==> src/rtl/avr_hvpp_responder.sv <==
// AVR high-voltage parallel programming target model: synchronized strobes, load registers,
// 32x16 flash array, signature readout. Chip erase is built only with HVPP_RESPONDER_ERASE_EN.
module avr_hvpp_responder #(
    parameter int         BUSY_CYCLES = 16,
    parameter logic [7:0] SIG0        = 8'h1E,
    parameter logic [7:0] SIG1        = 8'h91,
    parameter logic [7:0] SIG2        = 8'h09
) (
    input  logic       clk,
    input  logic       rst_n,
    input  logic       xtal,
    input  logic       xa0,
    input  logic       xa1,
    input  logic       bs1,
    input  logic       wr_n,
    input  logic       oe_n,
    input  logic [7:0] data_in,
    output logic [7:0] data_out,
    output logic       data_oe,
    output logic       rdy
);

    localparam int CNT_W = $clog2(BUSY_CYCLES + 32);

    typedef enum logic [1:0] {
        ST_IDLE  = 2'd0,
        ST_WRITE = 2'd1
`ifdef HVPP_RESPONDER_ERASE_EN
        ,
        ST_ERASE = 2'd2
`endif
    } state_t;

    state_t     state_r, state_n;
    logic [CNT_W-1:0] cnt_r, cnt_n;
    logic       rdy_n;

    logic       xtal_s1_r, xtal_s2_r, xtal_prev_r, xtal_arm_r;
    logic       wr_s1_r, wr_s2_r, wr_prev_r, wr_arm_r;
    logic       oe_s1_r, oe_s2_r;
    logic [10:0] in_s1_r, in_s2_r;
    logic [1:0] settle_r;
    logic       settled_s;

    logic       xtal_rise_s, wr_fall_s;
    logic [1:0] xa_s;
    logic       bs1_s;
    logic [7:0] din_s;

    logic [7:0] addr_lo_r, addr_hi_r, data_lo_r, data_hi_r, cmd_r;
    logic [7:0] addr_lo_n, addr_hi_n, data_lo_n, data_hi_n, cmd_n;

    logic [15:0] mem_r [0:31];
    logic        mem_we_s;
    logic [4:0]  mem_waddr_s;
    logic [15:0] mem_wdata_s;
    logic [7:0]  rd_s;
    logic        unused_s;

    function automatic logic [7:0] sig_byte(input logic [7:0] addr);
        case (addr)
            8'd0:    sig_byte = SIG0;
            8'd1:    sig_byte = SIG1;
            8'd2:    sig_byte = SIG2;
            default: sig_byte = 8'hFF;
        endcase
    endfunction

    assign settled_s   = (settle_r == 2'd2);
    assign xtal_rise_s = xtal_s2_r & ~xtal_prev_r & xtal_arm_r;
    assign wr_fall_s   = ~wr_s2_r & wr_prev_r & wr_arm_r;
    assign xa_s        = in_s2_r[10:9];
    assign bs1_s       = in_s2_r[8];
    assign din_s       = in_s2_r[7:0];
    assign unused_s    = ^addr_hi_r;

    // Strobe synchronizers; a strobe arms only after its idle level is seen post-reset.
    always_ff @(posedge clk or negedge rst_n) begin
        if (!rst_n) begin
            xtal_s1_r   <= 1'b0;
            xtal_s2_r   <= 1'b0;
            xtal_prev_r <= 1'b0;
            xtal_arm_r  <= 1'b0;
            wr_s1_r     <= 1'b1;
            wr_s2_r     <= 1'b1;
            wr_prev_r   <= 1'b1;
            wr_arm_r    <= 1'b0;
            oe_s1_r     <= 1'b1;
            oe_s2_r     <= 1'b1;
            in_s1_r     <= 11'd0;
            in_s2_r     <= 11'd0;
            settle_r    <= 2'd0;
        end else begin
            xtal_s1_r   <= xtal;
            xtal_s2_r   <= xtal_s1_r;
            xtal_prev_r <= xtal_s2_r;
            xtal_arm_r  <= xtal_arm_r | (settled_s & ~xtal_s2_r);
            wr_s1_r     <= wr_n;
            wr_s2_r     <= wr_s1_r;
            wr_prev_r   <= wr_s2_r;
            wr_arm_r    <= wr_arm_r | (settled_s & wr_s2_r);
            oe_s1_r     <= oe_n;
            oe_s2_r     <= oe_s1_r;
            in_s1_r     <= {xa1, xa0, bs1, data_in};
            in_s2_r     <= in_s1_r;
            if (!settled_s) begin
                settle_r <= settle_r + 2'd1;
            end
        end
    end

    // Load-register next values; the write path below sees these, so a same-cycle load wins.
    always_comb begin
        addr_lo_n = addr_lo_r;
        addr_hi_n = addr_hi_r;
        data_lo_n = data_lo_r;
        data_hi_n = data_hi_r;
        cmd_n     = cmd_r;
        if (xtal_rise_s) begin
            case (xa_s)
                2'b00: begin
                    if (bs1_s) begin
                        addr_hi_n = din_s;
                    end else begin
                        addr_lo_n = din_s;
                    end
                end
                2'b01: begin
                    if (bs1_s) begin
                        data_hi_n = din_s;
                    end else begin
                        data_lo_n = din_s;
                    end
                end
                2'b10:   cmd_n = din_s;
                default: cmd_n = cmd_r;
            endcase
        end else begin
            cmd_n = cmd_r;
        end
    end

    // Operation FSM next state, busy counter and array write port.
    always_comb begin
        state_n     = state_r;
        cnt_n       = cnt_r;
        rdy_n       = rdy;
        mem_we_s    = 1'b0;
        mem_waddr_s = 5'd0;
        mem_wdata_s = 16'h0000;
        case (state_r)
            ST_IDLE: begin
                if (wr_fall_s && (cmd_n == 8'h10)) begin
                    mem_we_s    = 1'b1;
                    mem_waddr_s = addr_lo_n[4:0];
                    mem_wdata_s = {data_hi_n, data_lo_n};
                    state_n     = ST_WRITE;
                    cnt_n       = {CNT_W{1'b0}};
                    rdy_n       = 1'b0;
`ifdef HVPP_RESPONDER_ERASE_EN
                end else if (wr_fall_s && (cmd_n == 8'h80)) begin
                    state_n = ST_ERASE;
                    cnt_n   = {CNT_W{1'b0}};
                    rdy_n   = 1'b0;
`endif
                end else begin
                    rdy_n = 1'b1;
                end
            end
            ST_WRITE: begin
                if (cnt_r == CNT_W'(BUSY_CYCLES - 1)) begin
                    state_n = ST_IDLE;
                    cnt_n   = {CNT_W{1'b0}};
                    rdy_n   = 1'b1;
                end else begin
                    cnt_n = cnt_r + CNT_W'(1);
                end
            end
`ifdef HVPP_RESPONDER_ERASE_EN
            ST_ERASE: begin
                mem_we_s    = 1'b1;
                mem_waddr_s = cnt_r[4:0];
                mem_wdata_s = 16'hFFFF;
                if (cnt_r == CNT_W'(31)) begin
                    state_n = ST_IDLE;
                    cnt_n   = {CNT_W{1'b0}};
                    rdy_n   = 1'b1;
                end else begin
                    cnt_n = cnt_r + CNT_W'(1);
                end
            end
`endif
            default: begin
                state_n = ST_IDLE;
                cnt_n   = {CNT_W{1'b0}};
                rdy_n   = 1'b1;
            end
        endcase
    end

    // Read mux: busy array reads as erased, otherwise the command picks the source.
    always_comb begin
        rd_s = 8'h00;
        if (state_r != ST_IDLE) begin
            rd_s = 8'hFF;
        end else begin
            case (cmd_r)
                8'h02:   rd_s = bs1_s ? mem_r[addr_lo_r[4:0]][15:8] : mem_r[addr_lo_r[4:0]][7:0];
                8'h08:   rd_s = sig_byte(addr_lo_r);
                default: rd_s = 8'h00;
            endcase
        end
    end

    // Control, load and output registers.
    always_ff @(posedge clk or negedge rst_n) begin
        if (!rst_n) begin
            state_r   <= ST_IDLE;
            cnt_r     <= {CNT_W{1'b0}};
            rdy       <= 1'b1;
            addr_lo_r <= 8'h00;
            addr_hi_r <= 8'h00;
            data_lo_r <= 8'h00;
            data_hi_r <= 8'h00;
            cmd_r     <= 8'h00;
            data_out  <= 8'h00;
            data_oe   <= 1'b0;
        end else begin
            state_r   <= state_n;
            cnt_r     <= cnt_n;
            rdy       <= rdy_n;
            addr_lo_r <= addr_lo_n;
            addr_hi_r <= addr_hi_n;
            data_lo_r <= data_lo_n;
            data_hi_r <= data_hi_n;
            cmd_r     <= cmd_n;
            if (!oe_s2_r) begin
                data_oe  <= 1'b1;
                data_out <= rd_s;
            end else begin
                data_oe  <= 1'b0;
                data_out <= 8'h00;
            end
        end
    end

    // Flash array is deliberately outside reset so contents survive it.
    always_ff @(posedge clk) begin
        if (mem_we_s) begin
            mem_r[mem_waddr_s] <= mem_wdata_s;
        end
    end

endmodule

==> config.mk <==
export PLATFORM = ihp-sg13g2
export DESIGN_NAME = avr_hvpp_responder
export DESIGN_NICKNAME = d
export VERILOG_FILES = /design/src/rtl/avr_hvpp_responder.sv
export SDC_FILE = /design/constraint.sdc
export NUM_CORES = 1
export LEC_CHECK = 0
export BUFFER_PORTS_ARGS = -buffer_cell sg13g2_buf_2
export CAP_MARGIN = 20
export CORE_ASPECT_RATIO = 1.5
export CORE_MARGIN = 20
export CORE_UTILIZATION = 52
export DETAILED_ROUTE_END_ITERATION = 8
export PLACE_DENSITY = 0.71
export SYNTH_ARGS = -nofsm -noshare
export SYNTH_HDL_FRONTEND = slang
export SYNTH_SLANG_ARGS = --single-unit
==> constraint.sdc <==
create_clock -name clk -period 1.6 [get_ports clk]
set_clock_uncertainty 0.1 [all_clocks]
set_input_delay 0.16 -clock clk [delete_from_list [all_inputs] [get_ports clk]]
set_output_delay 0.16 -clock clk [all_outputs]
set_load 0.02 [all_outputs]
==> ihp-sg13g2_excerpts/config.mk <==
# Excerpt of ihp-sg13g2/config.mk
# The design's config.mk overrides what is set with ?=.
export DONT_USE_CELLS += \
sg13g2_lgcp_1 \
sg13g2_sighold \
sg13g2_slgcp_1 \
sg13g2_dfrbp_2
export IO_PLACER_V ?= Metal2
export IO_PLACER_H ?= Metal3
export CORE_MARGIN ?= 17.5
export PLACE_DENSITY ?= 0.65
export MIN_ROUTING_LAYER    ?= Metal2
export MAX_ROUTING_LAYER    ?= Metal5
==> ihp-sg13g2_excerpts/tech.lef <==
# Excerpt of ihp-sg13g2/lef/sg13g2_tech.lef
LAYER Metal1
  TYPE ROUTING ;
  DIRECTION HORIZONTAL ;
  PITCH 0.42 ;
  WIDTH 0.16 ;
END Metal1
LAYER Metal2
  TYPE ROUTING ;
  DIRECTION VERTICAL ;
  PITCH 0.48 ;
  WIDTH 0.20 ;
END Metal2
LAYER Metal3
  TYPE ROUTING ;
  DIRECTION HORIZONTAL ;
  PITCH 0.42 ;
  WIDTH 0.20 ;
END Metal3
LAYER Metal4
  TYPE ROUTING ;
  DIRECTION VERTICAL ;
  PITCH 0.48 ;
  WIDTH 0.20 ;
END Metal4
LAYER Metal5
  TYPE ROUTING ;
  DIRECTION HORIZONTAL ;
  PITCH 0.42 ;
  WIDTH 0.20 ;
END Metal5
# Excerpt of ihp-sg13g2/lef/sg13g2_stdcell.lef
SITE CoreSite
  CLASS CORE ;
  SIZE 0.48 BY 3.78 ;
END CoreSite
==> ihp-sg13g2_excerpts/setRC.tcl <==
# Excerpt of ihp-sg13g2/setRC.tcl
# Resistance in kohm and capacitance in pF, per um of wire. Final timing uses extracted values instead.
set_layer_rc -layer Metal2 -resistance 2.53519E-03 -capacitance 1.69121E-04
set_layer_rc -layer Metal3 -resistance 1.54329E-03 -capacitance 1.82832E-04
set_layer_rc -layer Metal4 -resistance 6.31424E-04 -capacitance 1.66454E-04
set_layer_rc -layer Metal5 -resistance 6.84051E-04 -capacitance 8.57431E-05
set_wire_rc -signal -resistance 2.07259E-03 -capacitance 1.73072E-04
set_wire_rc -clock -resistance 2.48603E-03 -capacitance 1.44812E-04
==> ihp-sg13g2_excerpts/cells.lib <==
/* An excerpt, not the whole library; the values are those that the flow read. Cells: for some kinds
   of gate, the type with the most total area after synthesis of the first run. It also covers part
   of the worst setup path after synthesis of the first run. Delay tables are given for some arcs of
   that path, cut to the rows and columns near its slews and loads. Of an arc's conditions, only
   those that set its delay on the path are kept. Other cells, attributes and tables are omitted. */
/* ihp-sg13g2/lib/sg13g2_stdcell_typ_1p20V_25C.lib */
library (sg13g2_stdcell_typ_1p20V_25C) {
  delay_model : table_lookup;
  capacitive_load_unit (1,pf);
  leakage_power_unit : "1pW";
  time_unit : "1ns";
  voltage_unit : "1V";
  nom_temperature : 25;
  nom_voltage : 1.2;
  operating_conditions (sg13g2_stdcell_typ_1p20V_25C) {
    process : 1;
    temperature : 25;
    voltage : 1.2;
  }
  lu_table_template (TIMING_DELAY_7x7ds1) {
    variable_1 : input_net_transition;
    variable_2 : total_output_net_capacitance;
  }
  cell (sg13g2_a22oi_1) {
    area : 10.8486;
    cell_leakage_power : 138.865;
    pin (Y) {
      direction : "output";
      function : "!((A1*A2)+(B1*B2))";
    }
    pin (A1) {
      direction : "input";
      capacitance : 0.00310361;
    }
    pin (A2) {
      direction : "input";
      capacitance : 0.00309569;
    }
    pin (B1) {
      direction : "input";
      capacitance : 0.00303787;
    }
    pin (B2) {
      direction : "input";
      capacitance : 0.00301539;
    }
  }
  cell (sg13g2_and2_1) {
    area : 9.072;
    cell_leakage_power : 137.61;
    pin (X) {
      direction : "output";
      function : "(A*B)";
    }
    pin (A) {
      direction : "input";
      capacitance : 0.00254256;
    }
    pin (B) {
      direction : "input";
      capacitance : 0.00253612;
    }
  }
  cell (sg13g2_and3_1) {
    area : 12.7008;
    pin (X) {
      direction : "output";
      function : "(A*B*C)";
      timing () {
        related_pin : "B";
        timing_sense : positive_unate;
        timing_type : combinational;
        cell_rise (TIMING_DELAY_7x7ds1) {
          index_1 ("0.0186, 0.0966, 0.174");
          index_2 ("0.001, 0.0234, 0.039");
          values ( \
            "0.0991048, 0.174572, 0.218677", \
            "0.129781, 0.205969, 0.250111", \
            "0.152556, 0.230409, 0.27465" \
          );
        }
      }
    }
    pin (A) {
      direction : "input";
      capacitance : 0.00253572;
    }
    pin (B) {
      direction : "input";
      capacitance : 0.00251441;
    }
    pin (C) {
      direction : "input";
      capacitance : 0.00252248;
    }
  }
  cell (sg13g2_buf_16) {
    area : 45.36;
    cell_leakage_power : 1385.39;
    pin (X) {
      direction : "output";
      function : "A";
    }
    pin (A) {
      direction : "input";
      capacitance : 0.0170499;
    }
  }
  cell (sg13g2_dfrbpq_1) {
    area : 48.9888;
    cell_leakage_power : 510.516;
    pin (Q) {
      direction : "output";
      function : "IQ";
      timing () {
        related_pin : "CLK";
        timing_sense : non_unate;
        timing_type : rising_edge;
        cell_rise (TIMING_DELAY_7x7ds1) {
          index_1 ("0.0186, 0.0966, 0.174");
          index_2 ("0.001, 0.0234");
          values ( \
            "0.156312, 0.221556", \
            "0.193883, 0.259702", \
            "0.219552, 0.28525" \
          );
        }
      }
    }
    pin (CLK) {
      direction : "input";
      capacitance : 0.00276968;
    }
    pin (D) {
      direction : "input";
      capacitance : 0.00141962;
    }
    pin (RESET_B) {
      direction : "input";
      capacitance : 0.00508666;
    }
    ff (IQ,IQN) {
      clear : "RESET_B'";
      clocked_on : "CLK";
      next_state : "D";
    }
  }
  cell (sg13g2_mux2_1) {
    area : 18.144;
    cell_leakage_power : 246.339;
    pin (X) {
      direction : "output";
      function : "(!S*A0)+(S*A1)";
    }
    pin (A0) {
      direction : "input";
      capacitance : 0.00278055;
    }
    pin (A1) {
      direction : "input";
      capacitance : 0.00288461;
    }
    pin (S) {
      direction : "input";
      capacitance : 0.00505031;
    }
  }
  cell (sg13g2_mux2_2) {
    area : 19.9584;
    pin (X) {
      direction : "output";
      function : "(!S*A0)+(S*A1)";
      timing () {
        related_pin : "S";
        timing_sense : positive_unate;
        timing_type : combinational;
        when : "(!A0 * A1)";
        cell_rise (TIMING_DELAY_7x7ds1) {
          index_1 ("0.0186, 0.0966");
          index_2 ("0.001, 0.0468");
          values ( \
            "0.0927207, 0.17039", \
            "0.127029, 0.205277" \
          );
        }
      }
    }
    pin (A0) {
      direction : "input";
      capacitance : 0.00277208;
    }
    pin (A1) {
      direction : "input";
      capacitance : 0.00287527;
    }
    pin (S) {
      direction : "input";
      capacitance : 0.00504218;
    }
  }
  cell (sg13g2_nor4_2) {
    area : 21.7728;
    pin (Y) {
      direction : "output";
      function : "!(A+B+C+D)";
      timing () {
        related_pin : "B";
        timing_sense : negative_unate;
        timing_type : combinational;
        cell_rise (TIMING_DELAY_7x7ds1) {
          index_1 ("0.0186, 0.0966, 0.174");
          index_2 ("0.001, 0.0468");
          values ( \
            "0.106402, 0.381209", \
            "0.131772, 0.407908", \
            "0.148284, 0.429142" \
          );
        }
      }
    }
    pin (A) {
      direction : "input";
      capacitance : 0.00575888;
    }
    pin (B) {
      direction : "input";
      capacitance : 0.00571716;
    }
    pin (C) {
      direction : "input";
      capacitance : 0.00567206;
    }
    pin (D) {
      direction : "input";
      capacitance : 0.00553397;
    }
  }
}
* Word level (Yosys, flattened, before mapping)
Memories as Yosys holds them, arrays and structs flattened. Index checks and enable logic that the tools add are counted. Widths: inputs -> output; s select.
Word-level totals: RAM bits 512, bits in read-only memories 0, input port bits 16, logic and storage cells 91, register bits after elaboration 84, memories kept 1, bits in latches 0, output and inout port bits 10
Memory list:
- mem_r | words 32, width 16, rd ports 1, clocked after Yosys merged registers in 0, write ports 1, RTL line 53 | logic [15:0] mem_r [0:31];
Cells by class: reduce and logical (&&, ||, !) cells 7, muxes and demuxes 34, $mul 0, bitwise operators 12, $add $sub $neg 2, equality and inequality tests 12, $lt $le $gt $ge 0, shift operators 0, divide/modulo/power cells 0
Operators by type and width (count):
- $mux 8 | 11
- $mux 16 | 2
- $mux 5 | 5
- $pmux 8 s3 | 1
- $eq 8x2->1 const B | 2
- $pmux 8 s2 | 1
- $mux 6 | 2
- $pmux 6 s2 | 1
- $eq 8x1->1 const B | 1
- $eq 8x4->1 const B | 1
- $eq 8x5->1 const B | 1
- $logic_not 8->1 | 1
- $mux 1 | 7
- $add 6x1->6 const B | 1
- $and 1x1->1 | 6
- $eq 6x4->1 const B | 1
- $eq 2x1->1 const B | 2
- $eq 2x2->1 const B | 2
- $logic_not 2->1 | 2
- $mux 2 | 2
- $ne 2x2->1 const B | 2
- $not 1->1 | 4
- $pmux 2 s2 | 1
- $reduce_and 3->1 | 1
- other kinds (6) | 7

* Logic depth before layout (Yosys ltp)
Gate-level depths: netlist of the first run.
word-level depth 10, mapped depth 13, mapped depth without buffers 7

* Worst setup path after synthesis of the first run
OpenSTA, ideal clock, no wires.
path kind register to register, start reg xtal_s2_r, end mem mem_r[24][10], clock period less this slack 1666 ps, slack -66 ps, buffers on the path 6, cell stages (with the launch flop) 13, required time 1378 ps, library setup time 122 ps, arrival 1444 ps, path through dfrbpq_1 and2_1 buf_8 and3_1 buf_8 mux2_2 nand3_1 buf_4 buf_8 nor4_2 buf_8 buf_8 mux2_1
On the way: word-level cells in the longest chain between the ends 9, elaborated cells between the ends (all ways) 15, classes of those cells eq/ne (1); mux (11); bitwise (2); reduce/logical (1)
Ends and longest elaborated chain:
- start: declaration | RTL line 38 | logic xtal_s1_r, xtal_s2_r, xtal_prev_r, xtal_arm_r;
- start signal: assignment | RTL line 95 | xtal_s2_r <= xtal_s1_r;
- $and 1x1->1 (*) (2 in a row) | RTL line 70 | assign xtal_rise_s = xtal_s2_r & ~xtal_prev_r & xtal_arm_r;
- $mux 8 | RTL line 119 | if (xtal_rise_s) begin
- $eq 8x5->1 | RTL line 153 | if (wr_fall_s && (cmd_n == 8'h10)) begin
- $logic_and 1x1->1 | RTL line 153
- $mux 1 | RTL line 153
- $mux 1 | RTL line 151 | case (state_r)
- $mux 1 | RTL line 249 | if (mem_we_s) begin
- $mux 1 (implied by the code) | RTL line 250 | mem_r[mem_waddr_s] <= mem_wdata_s;
- end: declaration | RTL line 53
Every way passes the cells marked *; elsewhere a longest branch is shown, timed or not.

* Final worst setup path of the first run
start reg xtal_arm_r, end mem mem_r[12][6]
On the way: word-level cells in the longest chain between the ends 8, elaborated cells between the ends (all ways) 14, classes of those cells eq/ne (1); mux (11); bitwise (1); reduce/logical (1)
Ends and longest elaborated chain:
- start: declaration | RTL line 38
- start signal: assignment | RTL line 97 | xtal_arm_r <= xtal_arm_r | (settled_s & ~xtal_s2_r);
- $and 1x1->1 (*) | RTL line 70
- $mux 8 | RTL line 119
- $eq 8x5->1 | RTL line 153
- $logic_and 1x1->1 | RTL line 153
- $mux 1 | RTL line 153
- $mux 1 | RTL line 151
- $mux 1 | RTL line 249
- $mux 1 (implied by the code) | RTL line 250
Marked as above.

* Cells and area after synthesis of the first run, for the excerpt's cell types
Instances and area:
- dfrbpq_1 | count 595, total area 29148.3 µm²
- mux2_1 | count 556, total area 10088.1 µm²
- buf_16 | count 27, total area 1224.7 µm²
- and2_1 | count 35, total area 317.5 µm²
- a22oi_1 | count 28, total area 303.8 µm²
- nor4_2 | count 5, total area 108.9 µm²
- and3_1 | count 2, total area 25.4 µm²
- mux2_2 | count 1, total area 20.0 µm²
- types not in the excerpt (30) | count 570, total area 9959.2 µm²
- all cells | count 1819, total area 51195.9 µm²

* Cell delays on the worst setup path before layout of the first run
OpenSTA, ideal clock, no wires.
Launch: path kind register to register, launch clock arrival 0.0000 ns
Arc by arc:
- dfrbpq_1 | timing arc CLK->Q, transitions rise->rise, slew at the input 0.0000 ns, load capacitance 0.0074 pF, cell delay 0.1660 ns
- and2_1 | timing arc A->X, transitions rise->rise, slew at the input 0.0418 ns, load capacitance 0.0087 pF, cell delay 0.0996 ns
- buf_8 | timing arc A->X, transitions rise->rise, slew at the input 0.0491 ns, load capacitance 0.0226 pF, cell delay 0.0791 ns
- and3_1 | timing arc B->X, transitions rise->rise, slew at the input 0.0262 ns, load capacitance 0.0087 pF, cell delay 0.1281 ns
- buf_8 | timing arc A->X, transitions rise->rise, slew at the input 0.0545 ns, load capacitance 0.0168 pF, cell delay 0.0795 ns
- mux2_2 | timing arc S->X, transitions rise->rise, slew at the input 0.0236 ns, load capacitance 0.0086 pF, cell delay 0.1078 ns
- nand3_1 | timing arc B->Y, transitions rise->fall, slew at the input 0.0428 ns, load capacitance 0.0036 pF, cell delay 0.0770 ns
- buf_4 | timing arc A->X, transitions fall->fall, slew at the input 0.0646 ns, load capacitance 0.0313 pF, cell delay 0.1057 ns
- buf_8 | timing arc A->X, transitions fall->fall, slew at the input 0.0397 ns, load capacitance 0.0412 pF, cell delay 0.0873 ns
- nor4_2 | timing arc B->Y, transitions fall->rise, slew at the input 0.0315 ns, load capacitance 0.0087 pF, cell delay 0.1569 ns
- buf_8 | timing arc A->X, transitions rise->rise, slew at the input 0.1399 ns, load capacitance 0.0393 pF, cell delay 0.1229 ns
- buf_8 | timing arc A->X, transitions rise->rise, slew at the input 0.0381 ns, load capacitance 0.0510 pF, cell delay 0.0849 ns
- mux2_1 | timing arc S->X, transitions rise->fall, slew at the input 0.0393 ns, load capacitance 0.0014 pF, cell delay 0.1487 ns
End of the path: arrival 1.4436 ns, required time 1.3781 ns, slack -0.0656 ns

==> impl_summary.log, run 1 <==
[metrics] outcome: finished with violations
[metrics] failing checks: fanout limit, setup timing
[metrics] core box area: 96710 um2
[metrics] flop and latch count out of synthesis: 595
[metrics] worst min-delay path class: input port to asynchronous set/reset pin
[metrics] startpoint-to-endpoint class of the critical path: flip-flop to flip-flop
[metrics] combined flip-flop and latch cell area: 29160 um2
[metrics] remaining antenna violation count after routing: 0
[metrics] # Taps: 0
[metrics] sum of net half-perimeters after detailed placement: 68620 um
[metrics] Crit path required time: 1700 ps
[metrics] H-tree depth: 4
[metrics] final standard cell count with taps included and fillers excluded: 2692
[metrics] part of the cycle the worst path needs: 114.1%
[metrics] area added between synthesis and finish: 26.29%
[metrics] routed wire length: 93410 um
[metrics] most common cell in the synthesized netlist: sg13g2_dfrbpq_1
[metrics] # port buffers: 25
[metrics] setup slack of the critical path after layout: -225.3 ps
[metrics] most utilized layer in the global route result: Metal2
[metrics] vias per std cell: 6.276
[metrics] Metal4 demand-to-capacity share in global routing: 0.04805%
[metrics] CTS Buffer Depth: 3
[metrics] count of routing violations after the opening detailed-route iteration: 958
[metrics] RSZ-0062 raised after global routing: yes
[metrics] worst ir drop on vdd: 11310 uV
[metrics] average size of a mapped cell: 28.15 um2
[metrics] number of library cell types mapped by synthesis: 38
[metrics] area of the die: 125700 um2
[metrics] chip height: 424.3 um
[metrics] routing usage on Metal3: 13.62%
[metrics] number of slew-limit violations in the final report: 0
[metrics] starting density of the core: 52.94%
[metrics] number of clock sinks seen by CTS: 595
[metrics] pin count of the biggest net entering global routing: 17
[metrics] count of final hold-check violations: 0
[metrics] Worst setup SP type: flip-flop
[metrics] fill cell instance count of the final layout: 3894
[metrics] Worst Tran Pin Value: 278.5 ps
[metrics] post-route setup TNS: -78490 ps
[metrics] DRC Markers: 0
[metrics] post-DR wirelength/cell: 34.70 um
[metrics] Rel. slew slack: 88.89%
[metrics] Placed Instances: 2528
[metrics] clock latency reported for the late side of the worst-skew pair: 330 ps
[metrics] CTS tree: built
[metrics] top area cells in the synthesized netlist: sg13g2_dfrbpq_1 (57%), sg13g2_mux2_1 (20%), sg13g2_mux4_1 (10%)
[metrics] number of top-level pins: 26
[metrics] cells along the critical path: and2_2 -> and3_2 -> buf_2 -> nor4_1 -> a221oi_1 -> buf_4 -> nor4_2 -> buf_8 -> buf_16 -> mux2_1
[metrics] number of global-route vias before repair: 17980
[metrics] longest individual stage delay on the worst path: 230 ps
[metrics] CTS root buffer: sg13g2_buf_16
[metrics] total track usage: 9.647%
[metrics] Max-cap violations: 0
[metrics] Metal2 Resource Use GR: 26.33%
[metrics] cell taking the most area after synthesis: sg13g2_dfrbpq_1
[metrics] Final setup viols: 516
[metrics] Synthesis Warnings: 1
[metrics] fraction of synthesized cell area taken by the top area cell type: 56.93%
[metrics] share of the yosys chip area belonging to registers: 56.93%
[metrics] number of antenna violations at the first check in global routing: 0
[metrics] shortest clock period the worst path allows after layout: 1825 ps
[metrics] peak fanout along the critical path: 8
[metrics] first-pass GRT wire length: 139900 um
[metrics] Die W: 296.2 um
[metrics] fmax: 547.9 MHz
[metrics] First-pass DRT Iterations: 5
[metrics] critical path endpoint category: flip-flop
[metrics] number of placement rows: 100
[metrics] final design utilization: 66.86%
[metrics] post-layout power: 38.59 mW
[metrics] total congestion overflow after global routing: 0
[metrics] Via Count: 16900
[metrics] number of nets in the final layout: 2704
[metrics] cell leakage power: 2635 nW
[metrics] ratio of total power to cell area: 596.8 nW/um2
[metrics] count of mapped cells out of synthesis: 1819
[metrics] CTS clk-pin slew, worst paths: 20 ps
[metrics] gpl congestion: 0.5101
[metrics] Crit-path slowest cell: sg13g2_nor4_2
[metrics] area taken by multi-input logic gates: 18650 um2
[metrics] endpoint arrival time on the critical path: 1930 ps
[metrics] share of layout cells above drive strength 1: 18.61%
[metrics] leading cell types by count after synthesis: sg13g2_dfrbpq_1 (595), sg13g2_mux2_1 (556), sg13g2_mux4_1 (140)
[metrics] antenna diode instance count: 0
[metrics] mapped cell area: 51200 um2
[metrics] CTS buffer count: 92
[metrics] ys flop type: sg13g2_dfrbpq_1
[metrics] max-fanout violation count: 1
==> state kept, by name, indices dropped and copies added (netlist names), 2 cells and up <==
name       count
in_s2_r       11
cnt_r          6
in_s1_r       11
cmd_r          8
data_hi_r      8
mem_r        512
data_lo_r      8
addr_lo_r      8
data_out       8
settle_r       2
==> power breakdown <==
part / switching (mW) / internal, mW
registers: 0.131 / 20.6
logic: 1.72 / 2.85
clock network: 4.44 / 8.89
==> stage by stage <==
stage / hold slack, ps / cell area [um2] / setup WS (ps)
floorplan: 83.57 / 55150 / -61.31
global placement: 90.89 / 57940 / -321.9
detailed placement: 84.22 / 57940 / -324.4
CTS: 54.05 / 63530 / -182.1
global route: 25.60 / 64660 / -326.6
finish: 95.11 / 64660 / -225.3
==> layout by cell type (no fill, tap or decap), drive strengths merged <==
master	synthesis	final
xnor2	1	1
dfrbpq	595	595
or4	1	1
nand2	39	39
nor2b	18	18
and3	2	2
mux4	140	140
nand4	11	11
xor2	2	2
and2	35	35
buf	212	560
a22oi	28	28
nand2b	9	9
nand3	16	16
o21ai	22	22
a21o	8	8
nor2	21	21
nor4	14	14
mux2	557	557
a21oi	19	19
nor3	37	37
dlygate4sd3	0	14
or3	3	3
or2	6	6
inv	18	18
nand3b	1	1
tiehi	1	512
and4	1	1
a221oi	2	2
==> area by class of cell <==
class | instances | area share [%]
timing repair buffer | 476 | 13.26
sequential | 595 | 45.10
tie | 512 | 5.747
inverter | 18 | 0.1712
clock buffer | 98 | 6.875
multi-input combinational | 993 | 28.85
==> critical path: cells and delay by family (launching register included) <==
family                 cells  cell delay, ps
AND/OR/NAND/NOR            4             670
AO/OA/AOI/OAI              1             120
buffers and inverters      4             460
flip-flops                 1             170
multiplexers               1             150
==> repair_timing <==
item                                    in CTS  in global routing
endpoints found under the setup margin     520                520
hold endpoints to repair                    14                  0
hold buffers                                14                  0
resized for setup                           89                 96
setup buffers                               26                 29
pin swaps                                   38                 44
==> cells by family after synthesis <==
group                     Yosys count  synth area share (%)
DFF                               595                 56.93
AOI/OAI and AO/OA                  79                 1.575
other                               1               0.01418
buffers and inverters             230                 7.212
xor gates and xnor gates            3               0.08506
and+or+nand+nor                   214                 4.015
muxes                             697                 30.16
==> worst paths after layout <==
check	slack (ps)	from	end	cells after the start
worst max-delay path	-230	xtal_arm_r$_DFF_PN0_	mem_r[12][6]$_DFFE_PP_	10
worst min-delay path	100	rst_n	cnt_r[3]$_DFFE_PN0P_	2
worst max register to register	-230	xtal_arm_r$_DFF_PN0_	mem_r[12][6]$_DFFE_PP_	10
worst min register to register	100	wr_s1_r$_DFF_PN1_	wr_s2_r$_DFF_PN1_	0
max in group asynchronous	910	rst_n	addr_lo_r[1]$_DFF_PN0_	3
min in group clk	100	wr_s1_r$_DFF_PN1_	wr_s2_r$_DFF_PN1_	0
==> metal layers <==
layer	up-vias	part of all wire, %	routed length (um)
Metal1	8514	-	-
Metal4	6	2.3	2169
Metal5	-	0.047	44
Metal2	8030	58	54490
Metal3	346	39	36700
(Power assumes the default switching activity.)
==> run 2: changes to the inputs <==
- CORE_ASPECT_RATIO: 1.5 -> 1.2
==> run 2 against run 1 <==
The flow still finishes with violations (fanout limit, setup timing). Sequential share of layout area down 0.23 points. First-iteration DRC count down 15%. Setup slack better by 26 ps. Cell area up 0.52%. Fmax up 1.4%. Core utilization down 0.077 points. Via count down 1.2%. Register-to-register slack better by 30 ps. Global-route usage down 0.069 points. Die area down 0.33%. Largest power group unchanged.
==> impl_summary.log, run 2 (synthesis gave the netlist of run 1 again) <==
[metrics] FF-to-FF setup slack: -200 ps (+30 ps)
[metrics] First-pass DRT Iterations: 4 (-1)
[metrics] share of total power in the clock network: 34.6% (about the same)
[metrics] number of top-level pins: 26 (unchanged)
[metrics] number of global-route vias before repair: 18260 (+1.6%)
[metrics] ratio of total power to cell area: 593.2 nW/um2 (-0.61%)
[metrics] worst path buffer plus inverter count: 4 (unchanged)
[metrics] max-fanout violation count: 1 (unchanged)
[metrics] Net Switching: 6.306 mW (+0.13%)
[metrics] post-DR wirelength/cell: 34.15 um (-1.6%)
[metrics] total congestion overflow after global routing: 0 (unchanged)
[metrics] Max-cap violations: 0 (unchanged)
[metrics] endpoint arrival time on the critical path: 1910 ps (-20 ps)
[metrics] Crit-path slowest cell: sg13g2_nor3_2
[metrics] share of layout cells above drive strength 1: 18.57% (-0.036 points)
[metrics] failing checks: fanout limit, setup timing
[metrics] startpoint of the most critical hold path: oe_s1_r$_DFF_PN1_
[metrics] number of antenna violations at the first check in global routing: 0 (unchanged)
[metrics] largest delay contributor family on the critical path: simple AND/OR/NAND/NOR gates
[metrics] Area after DPL: 57850 um2 (-0.16%)
[metrics] routed wire length: 92470 um (-1.0%)
[metrics] CTS clk-pin slew, worst paths: 20 ps (about the same)
[metrics] CTS Buffer Depth: 3 (unchanged)
[metrics] RSZ-0062 raised after global routing: yes
[metrics] antenna diode instance count: 0 (unchanged)
[metrics] fmax: 555.7 MHz (+1.4%)
[metrics] gpl congestion: 0.4785 (-6.2%)
[metrics] CTS buffer count: 92 (unchanged)
[metrics] most utilized layer in the global route result: Metal2
[metrics] # Taps: 0 (unchanged)
[metrics] starting density of the core: 52.60% (-0.34 points)
[metrics] Metal4 demand-to-capacity share in global routing: 0.2095% (+0.16 points)
[metrics] sum of net half-perimeters after detailed placement: 67900 um (-1.1%)
[metrics] Via Count: 16690 (-1.2%)
[metrics] chip height: 383.7 um (-9.6%)
[metrics] most frequent cells in the layout: sg13g2_dfrbpq_1 (589), sg13g2_mux2_1 (555), sg13g2_tiehi (512)
[metrics] leading registers by flop count: mem_r x512, in_s1_r x11, in_s2_r x11
[metrics] final design utilization: 66.78% (-0.077 points)
[metrics] count of routing violations after the opening detailed-route iteration: 814 (-15%)
[metrics] largest reg by FF count: mem_r
[metrics] CTS tree: built
[metrics] outcome: finished with violations
[metrics] part of the cycle the worst path needs: 112.5% (-1.6 points)
[metrics] switching share of power: 16.36% (+0.036 points)
[metrics] crit path launch: xtal_s2_r$_DFF_PN0_
[metrics] logic gate share of total power: 11.7% (-0.2 points)
[metrics] first-pass GRT wire length: 139900 um (about the same)
[metrics] routing usage on Metal3: 14.54% (+0.92 points)
[metrics] cells along the critical path: and2_2 -> and3_2 -> mux2_2 -> nand3_1 -> buf_8 -> buf_4 -> buf_8 -> nor3_2 -> buf_8 -> mux2_1
[metrics] DRC Markers: 0 (unchanged)
[metrics] worst min-delay path class: flip-flop to flip-flop
[metrics] most frequent standard cell in the layout excluding fill and tap cells: sg13g2_dfrbpq_1
[metrics] Worst Tran Pin Value: 320.3 ps (+41.79 ps)
[metrics] worst ir drop on vdd: 12010 uV (+6.2%)
[metrics] # port buffers: 25 (unchanged)
[metrics] critical path endpoint category: flip-flop
[metrics] number of placement rows: 90 (-10%)
[metrics] post-layout power: 38.55 mW (about the same)
[metrics] number of slew-limit violations in the final report: 0 (unchanged)
[metrics] pin count of the biggest net entering global routing: 17 (unchanged)
[metrics] area added between synthesis and finish: 26.95%
[metrics] remaining antenna violation count after routing: 0 (unchanged)
[metrics] count of final hold-check violations: 0 (unchanged)
[metrics] CTS root buffer: sg13g2_buf_16
[metrics] H-tree depth: 4 (unchanged)
[metrics] total track usage: 9.578% (-0.069 points)
[metrics] number of nets in the final layout: 2720 (+0.59%)
[metrics] setup slack of the critical path after layout: -199.7 ps (+25.61 ps)
[metrics] number of clock sinks seen by CTS: 595 (unchanged)
[metrics] shortest clock period the worst path allows after layout: 1800 ps (-25.61 ps)
[metrics] peak fanout along the critical path: 8 (unchanged)
[metrics] longest individual stage delay on the worst path: 210 ps (-20 ps)
[metrics] vias per std cell: 6.162 (-1.8%)
[metrics] worst hold margin: 92.66 ps (-2.453 ps)
[metrics] Sequential Power Share: 53.7% (about the same)
[metrics] worst setup slack after placement: -328.4 ps (-3.982 ps)
[metrics] worst r2r src: xtal_s2_r$_DFF_PN0_
[metrics] number of flip-flops under the largest register name: 512 (unchanged)
[metrics] Metal2 Resource Use GR: 24.60% (-1.7 points)
[metrics] Rel. slew slack: 87.23% (-1.7 points)
[metrics] area of the die: 125300 um2 (-0.33%)
[metrics] Critical Path Most Common Cell: sg13g2_buf_8
[metrics] cell leakage power: 2658 nW (+0.89%)
[metrics] Final setup viols: 512 (-0.78%)
[metrics] Worst setup SP type: flip-flop
[metrics] P_int: 32.24 mW (-0.13%)
[metrics] Die W: 326.4 um (+10%)
[metrics] clock latency reported for the late side of the worst-skew pair: 330 ps (about the same)
[metrics] Crit path required time: 1710 ps (about the same)
[metrics] Post-Layout Inst Area: 64990 um2 (+0.52%)
[metrics] startpoint-to-endpoint class of the critical path: flip-flop to flip-flop
[metrics] core box area: 97320 um2 (+0.64%)
-- run 2: timing repair --
item / in CTS / in global routing
gates cloned: 0 / 0
hold buffers: 14 / 0
pin swaps: 36 / 32
hold endpoints to repair: 14 / 0
resized for setup: 140 / 61
setup endpoints to repair: 519 / 525
setup buffers: 38 / 25
-- run 2: cell type report --
| type | count | area, um2 |
|---|---|---|
| fill | 3964 | 32330 |
| sequential | 595 | 29160 |
| multi-input combinational | 993 | 18610 |
| timing repair buffer | 492 | 8954 |
| clock buffer | 98 | 4445 |
| tie | 512 | 3716 |
| inverter | 18 | 110.7 |
-- run 2: power by group through the flow --
stage / clock network, mW / registers [mW] / logic (mW)
final: 13.4 / 20.7 / 4.52
after global routing: 13.9 / 20.7 / 4.72
after CTS: 13.4 / 20.7 / 4.34
after detailed placement: 0 / 20.8 / 4.07
after global placement: 0 / 20.8 / 4.04
after floorplan: 0 / 20.8 / 2.93
-- run 2: metal layers --
| layer | vias to the layer above | wire length, um |
|---|---|---|
| Metal1 | 8551 | - |
| Metal2 | 7853 | 51670 |
| Metal3 | 282 | 38430 |
| Metal4 | 0 | 2380 |
| Metal5 | - | 0 |
-- run 2: final timing paths --
kind,end,depth (start not counted)
setup / recovery,mem_r[21][5]$_DFFE_PP_,10
hold / removal,oe_s2_r$_DFF_PN1_,0
setup reg to reg,mem_r[21][5]$_DFFE_PP_,10
hold reg to reg,oe_s2_r$_DFF_PN1_,0
max in group asynchronous,data_hi_r[5]$_DFF_PN0_,3
min in group asynchronous,data_out[5]$_DFF_PN0_,2
-- run 2: through the flow --
step / setup TNS, ps / instances
floorplan: -9569 / 2330
global placement: -73420 / 2540
detailed placement: -85210 / 2540
CTS: -61730 / 2689
global route: -109850 / 2708
finish: -64140 / 2708
==> run 3: changes to the inputs <==
- CORE_UTILIZATION: 52 -> 43
- PLACE_DENSITY: 0.71 -> 0.6
==> run 3 against run 2 <==
The flow still finishes with violations (fanout limit, setup timing). Non-clock buffer count increased by 96. Clock power about the same. Routed wire length increased by 8.0%. Sequential power about the same. Sequential share of layout area decreased by 1.7 points. Fmax increased by 0.33%. Global-route usage decreased by 0.86 points. Register-to-register slack about the same. First-iteration DRC count decreased by 6.9%. Worst hold slack improved by 0.97 ps. Largest power group unchanged.
==> impl_summary.log, run 3 (synthesis gave the netlist of run 1 again) <==
[metrics] outcome: finished with violations
[metrics] failing checks: fanout limit, setup timing
[metrics] First-pass DRT Iterations: 4 (unchanged)
[metrics] DRC Markers: 0 (unchanged)
[metrics] wire length the detailed router placed on Metal2: 54470 um (+5.4%)
[metrics] leading registers by flop count: mem_r x512, in_s1_r x11, in_s2_r x11
[metrics] number of clock sinks seen by CTS: 595 (unchanged)
[metrics] FF-to-FF setup slack: -190 ps (about the same)
[metrics] CTS tree: built
[metrics] worst min-delay path class: flip-flop to flip-flop
[metrics] # port buffers: 25 (unchanged)
[metrics] CTS root buffer: sg13g2_buf_16
[metrics] RSZ-0062 raised after global routing: yes
[metrics] most frequent cells in the layout: sg13g2_dfrbpq_1 (588), sg13g2_mux2_1 (546), sg13g2_tiehi (512)
[metrics] worst path buffer plus inverter count: 7 (+3)
[metrics] Die W: 355.0 um (+8.7%)
[metrics] Crit-path slowest cell: sg13g2_and4_2
[metrics] clock latency reported for the late side of the worst-skew pair: 340 ps (about the same)
[metrics] first-pass GRT wire length: 147800 um (+5.6%)
[metrics] share of layout cells above drive strength 1: 20.72% (+2.1 points)
[metrics] Worst setup SP type: flip-flop
[metrics] P_int: 32.32 mW (+0.25%)
[metrics] number of antenna violations at the first check in global routing: 0 (unchanged)
[metrics] area of the die: 148400 um2 (+18%)
[metrics] crit path launch: xtal_arm_r$_DFF_PN0_
[metrics] worst hold margin: 93.63 ps (+0.9696 ps)
[metrics] fill cell instance count of the final layout: 5545 (+40%)
[metrics] # Taps: 0 (unchanged)
[metrics] antenna diode instance count: 0 (unchanged)
[metrics] total track usage: 8.720% (-0.86 points)
[metrics] logic gate share of total power: 12.0% (+0.3 points)
[metrics] starting density of the core: 43.51% (-9.1 points)
[metrics] share of total power in the clock network: 34.6% (about the same)
[metrics] worst-case reg-to-reg path depth: 13 (+3)
[metrics] core box area: 117700 um2 (+21%)
[metrics] most frequent standard cell in the layout excluding fill and tap cells: sg13g2_dfrbpq_1
[metrics] H-tree depth: 4 (unchanged)
[metrics] max-fanout violation count: 1 (unchanged)
[metrics] critical path endpoint category: flip-flop
[metrics] Max-cap violations: 0 (unchanged)
[metrics] shortest clock period the worst path allows after layout: 1794 ps (-5.912 ps)
[metrics] timing endpoint of the critical path: mem_r[5][3]$_DFFE_PP_
[metrics] peak fanout along the critical path: 8 (unchanged)
[metrics] remaining antenna violation count after routing: 0 (unchanged)
[metrics] total congestion overflow after global routing: 0 (unchanged)
[metrics] CTS buffer count: 92 (unchanged)
[metrics] number of top-level pins: 26 (unchanged)
[metrics] CTS clk-pin slew, worst paths: 20 ps (about the same)
[metrics] number of global-route vias before repair: 18520 (+1.4%)
[metrics] Rel. slew slack: 82.78% (-4.4 points)
[metrics] worst setup slack after placement: -346.4 ps (-18.07 ps)
[metrics] endpoint of the most critical register-to-register path: mem_r[5][3]$_DFFE_PP_
[metrics] count of routing violations after the opening detailed-route iteration: 758 (-6.9%)
[metrics] number of gates on the worst path with buffers counted: 13 (+3)
[metrics] area added between synthesis and finish: 32.04%
[metrics] largest reg by FF count: mem_r
[metrics] worst r2r src: xtal_arm_r$_DFF_PN0_
[metrics] setup slack of the critical path after layout: -193.8 ps (+5.912 ps)
[metrics] part of the cycle the worst path needs: 112.1% (-0.37 points)
[metrics] cells along the critical path: and2_2 -> buf_2 -> buf_2 -> nand4_1 -> o21ai_1 -> buf_2 -> and4_2 -> buf_8 -> and2_1 -> buf_8 -> buf_1 -> buf_8 -> mux2_1
[metrics] Via Count: 16750 (+0.35%)
[metrics] number of nets in the final layout: 2816 (+3.5%)
[metrics] number of slew-limit violations in the final report: 0 (unchanged)
[metrics] number of placement rows: 99 (+10%)
[metrics] CTS Buffer Depth: 3 (unchanged)
[metrics] post-DR wirelength/cell: 35.63 um (+4.3%)
[metrics] number of flip-flops under the largest register name: 512 (unchanged)
[metrics] sum of Metal4 wire segment lengths after detailed routing: 1539 um (-35%)
[metrics] switching share of power: 16.49% (+0.13 points)
[metrics] worst ir drop on vdd: 11830 uV (-1.5%)
[metrics] Final setup viols: 519 (+1.4%)
[metrics] Crit path required time: 1720 ps (about the same)
[metrics] Sequential Power Share: 53.4% (-0.3 points)
[metrics] Placed Instances: 2615 (+3.0%)
[metrics] chip height: 418.0 um (+8.9%)
[metrics] gpl congestion: 0.4660 (-2.6%)
[metrics] fmax: 557.5 MHz (+0.33%)
[metrics] largest delay contributor family on the critical path: buffers and inverters
[metrics] ratio of total power to cell area: 572.6 nW/um2 (-3.5%)
[metrics] pin count of the biggest net entering global routing: 17 (unchanged)
[metrics] sum of net half-perimeters after detailed placement: 74660 um (+10%)
[metrics] Worst Tran Pin Value: 431.7 ps (+111.5 ps)
[metrics] Net Switching: 6.384 mW (+1.2%)
[metrics] endpoint arrival time on the critical path: 1910 ps (about the same)
[metrics] routed wire length: 99900 um (+8.0%)
[metrics] cell leakage power: 3805 nW (+43%)
[metrics] count of final hold-check violations: 0 (unchanged)
[metrics] Metal3 Wirelength: 43900 um (+14%)
[metrics] vias per std cell: 5.972 (-3.1%)
[metrics] final standard cell count with taps included and fillers excluded: 2804 (+3.5%)
[metrics] longest individual stage delay on the worst path: 220 ps (about the same)
[metrics] startpoint-to-endpoint class of the critical path: flip-flop to flip-flop
run 3: cell types whose count changed in the layout (fill, tap and decap cells not counted), sizes merged:
| cell | change |
|---|---|
| buf | +96 |
run 3: through the flow:
stage	TNS (ps)	instance area, um2	util, %	power, mW
after CTS	-74720	65160	55.38	38.51
after global placement	-102260	59130	50.26	25.03
final	-67880	67600	57.46	38.71
after global routing	-121950	67600	57.46	39.60
after detailed placement	-103680	59130	50.26	25.05
after floorplan	-9569	55150	-	23.72
run 3: what timing repair did:
item | in CTS | in global routing
setup buffers | 39 | 51
hold buffers | 14 | 0
endpoints found under the setup margin | 520 | 524
hold endpoints to repair | 14 | 0
pin swaps | 30 | 56
gates resized for setup | 120 | 191
run 3: cell type report:
class                   count  area (um2)  share of cell area [%]
multi-input cells         993       18680                   27.63
repair buffers            588       11490                   17.00
inverters                  18       110.7                  0.1637
tie cells                 512        3716                   5.497
clock buffers              98        4445                   6.576
flip-flops and latches    595       29160                   43.14
run 3: routing by layer:
layer	vias to the layer above	GRT usage (%)	part of all wire [%]
Metal1	8732	-	-
Metal2	7829	21.00	55
Metal3	184	14.28	44
Metal4	0	0.2386	1.5
Metal5	-	0	0
run 3: worst min path at each step:
stage / startpoint / slack [ps] / cells after the start / endpoint
after floorplan: in_s1_r[8]$_DFF_PN0_ / 80 / 0 / in_s2_r[8]$_DFF_PN0_
after global placement: oe_s1_r$_DFF_PN1_ / 90 / 0 / oe_s2_r$_DFF_PN1_
after detailed placement: in_s1_r[6]$_DFF_PN0_ / 90 / 0 / in_s2_r[6]$_DFF_PN0_
after CTS: rst_n / 40 / 2 / cnt_r[3]$_DFFE_PN0P_
after global routing: rst_n / 90 / 2 / cnt_r[3]$_DFFE_PN0P_
final: wr_s1_r$_DFF_PN1_ / 90 / 0 / wr_s2_r$_DFF_PN1_
run 3: power by group through the flow:
stage	registers (mW)	clock network [mW]	logic [mW]
final	20.7	13.4	4.65
after global routing	20.7	14.0	4.88
after CTS	20.7	13.5	4.33
after detailed placement	20.8	0	4.22
after global placement	20.8	0	4.21
after floorplan	20.8	0	2.93
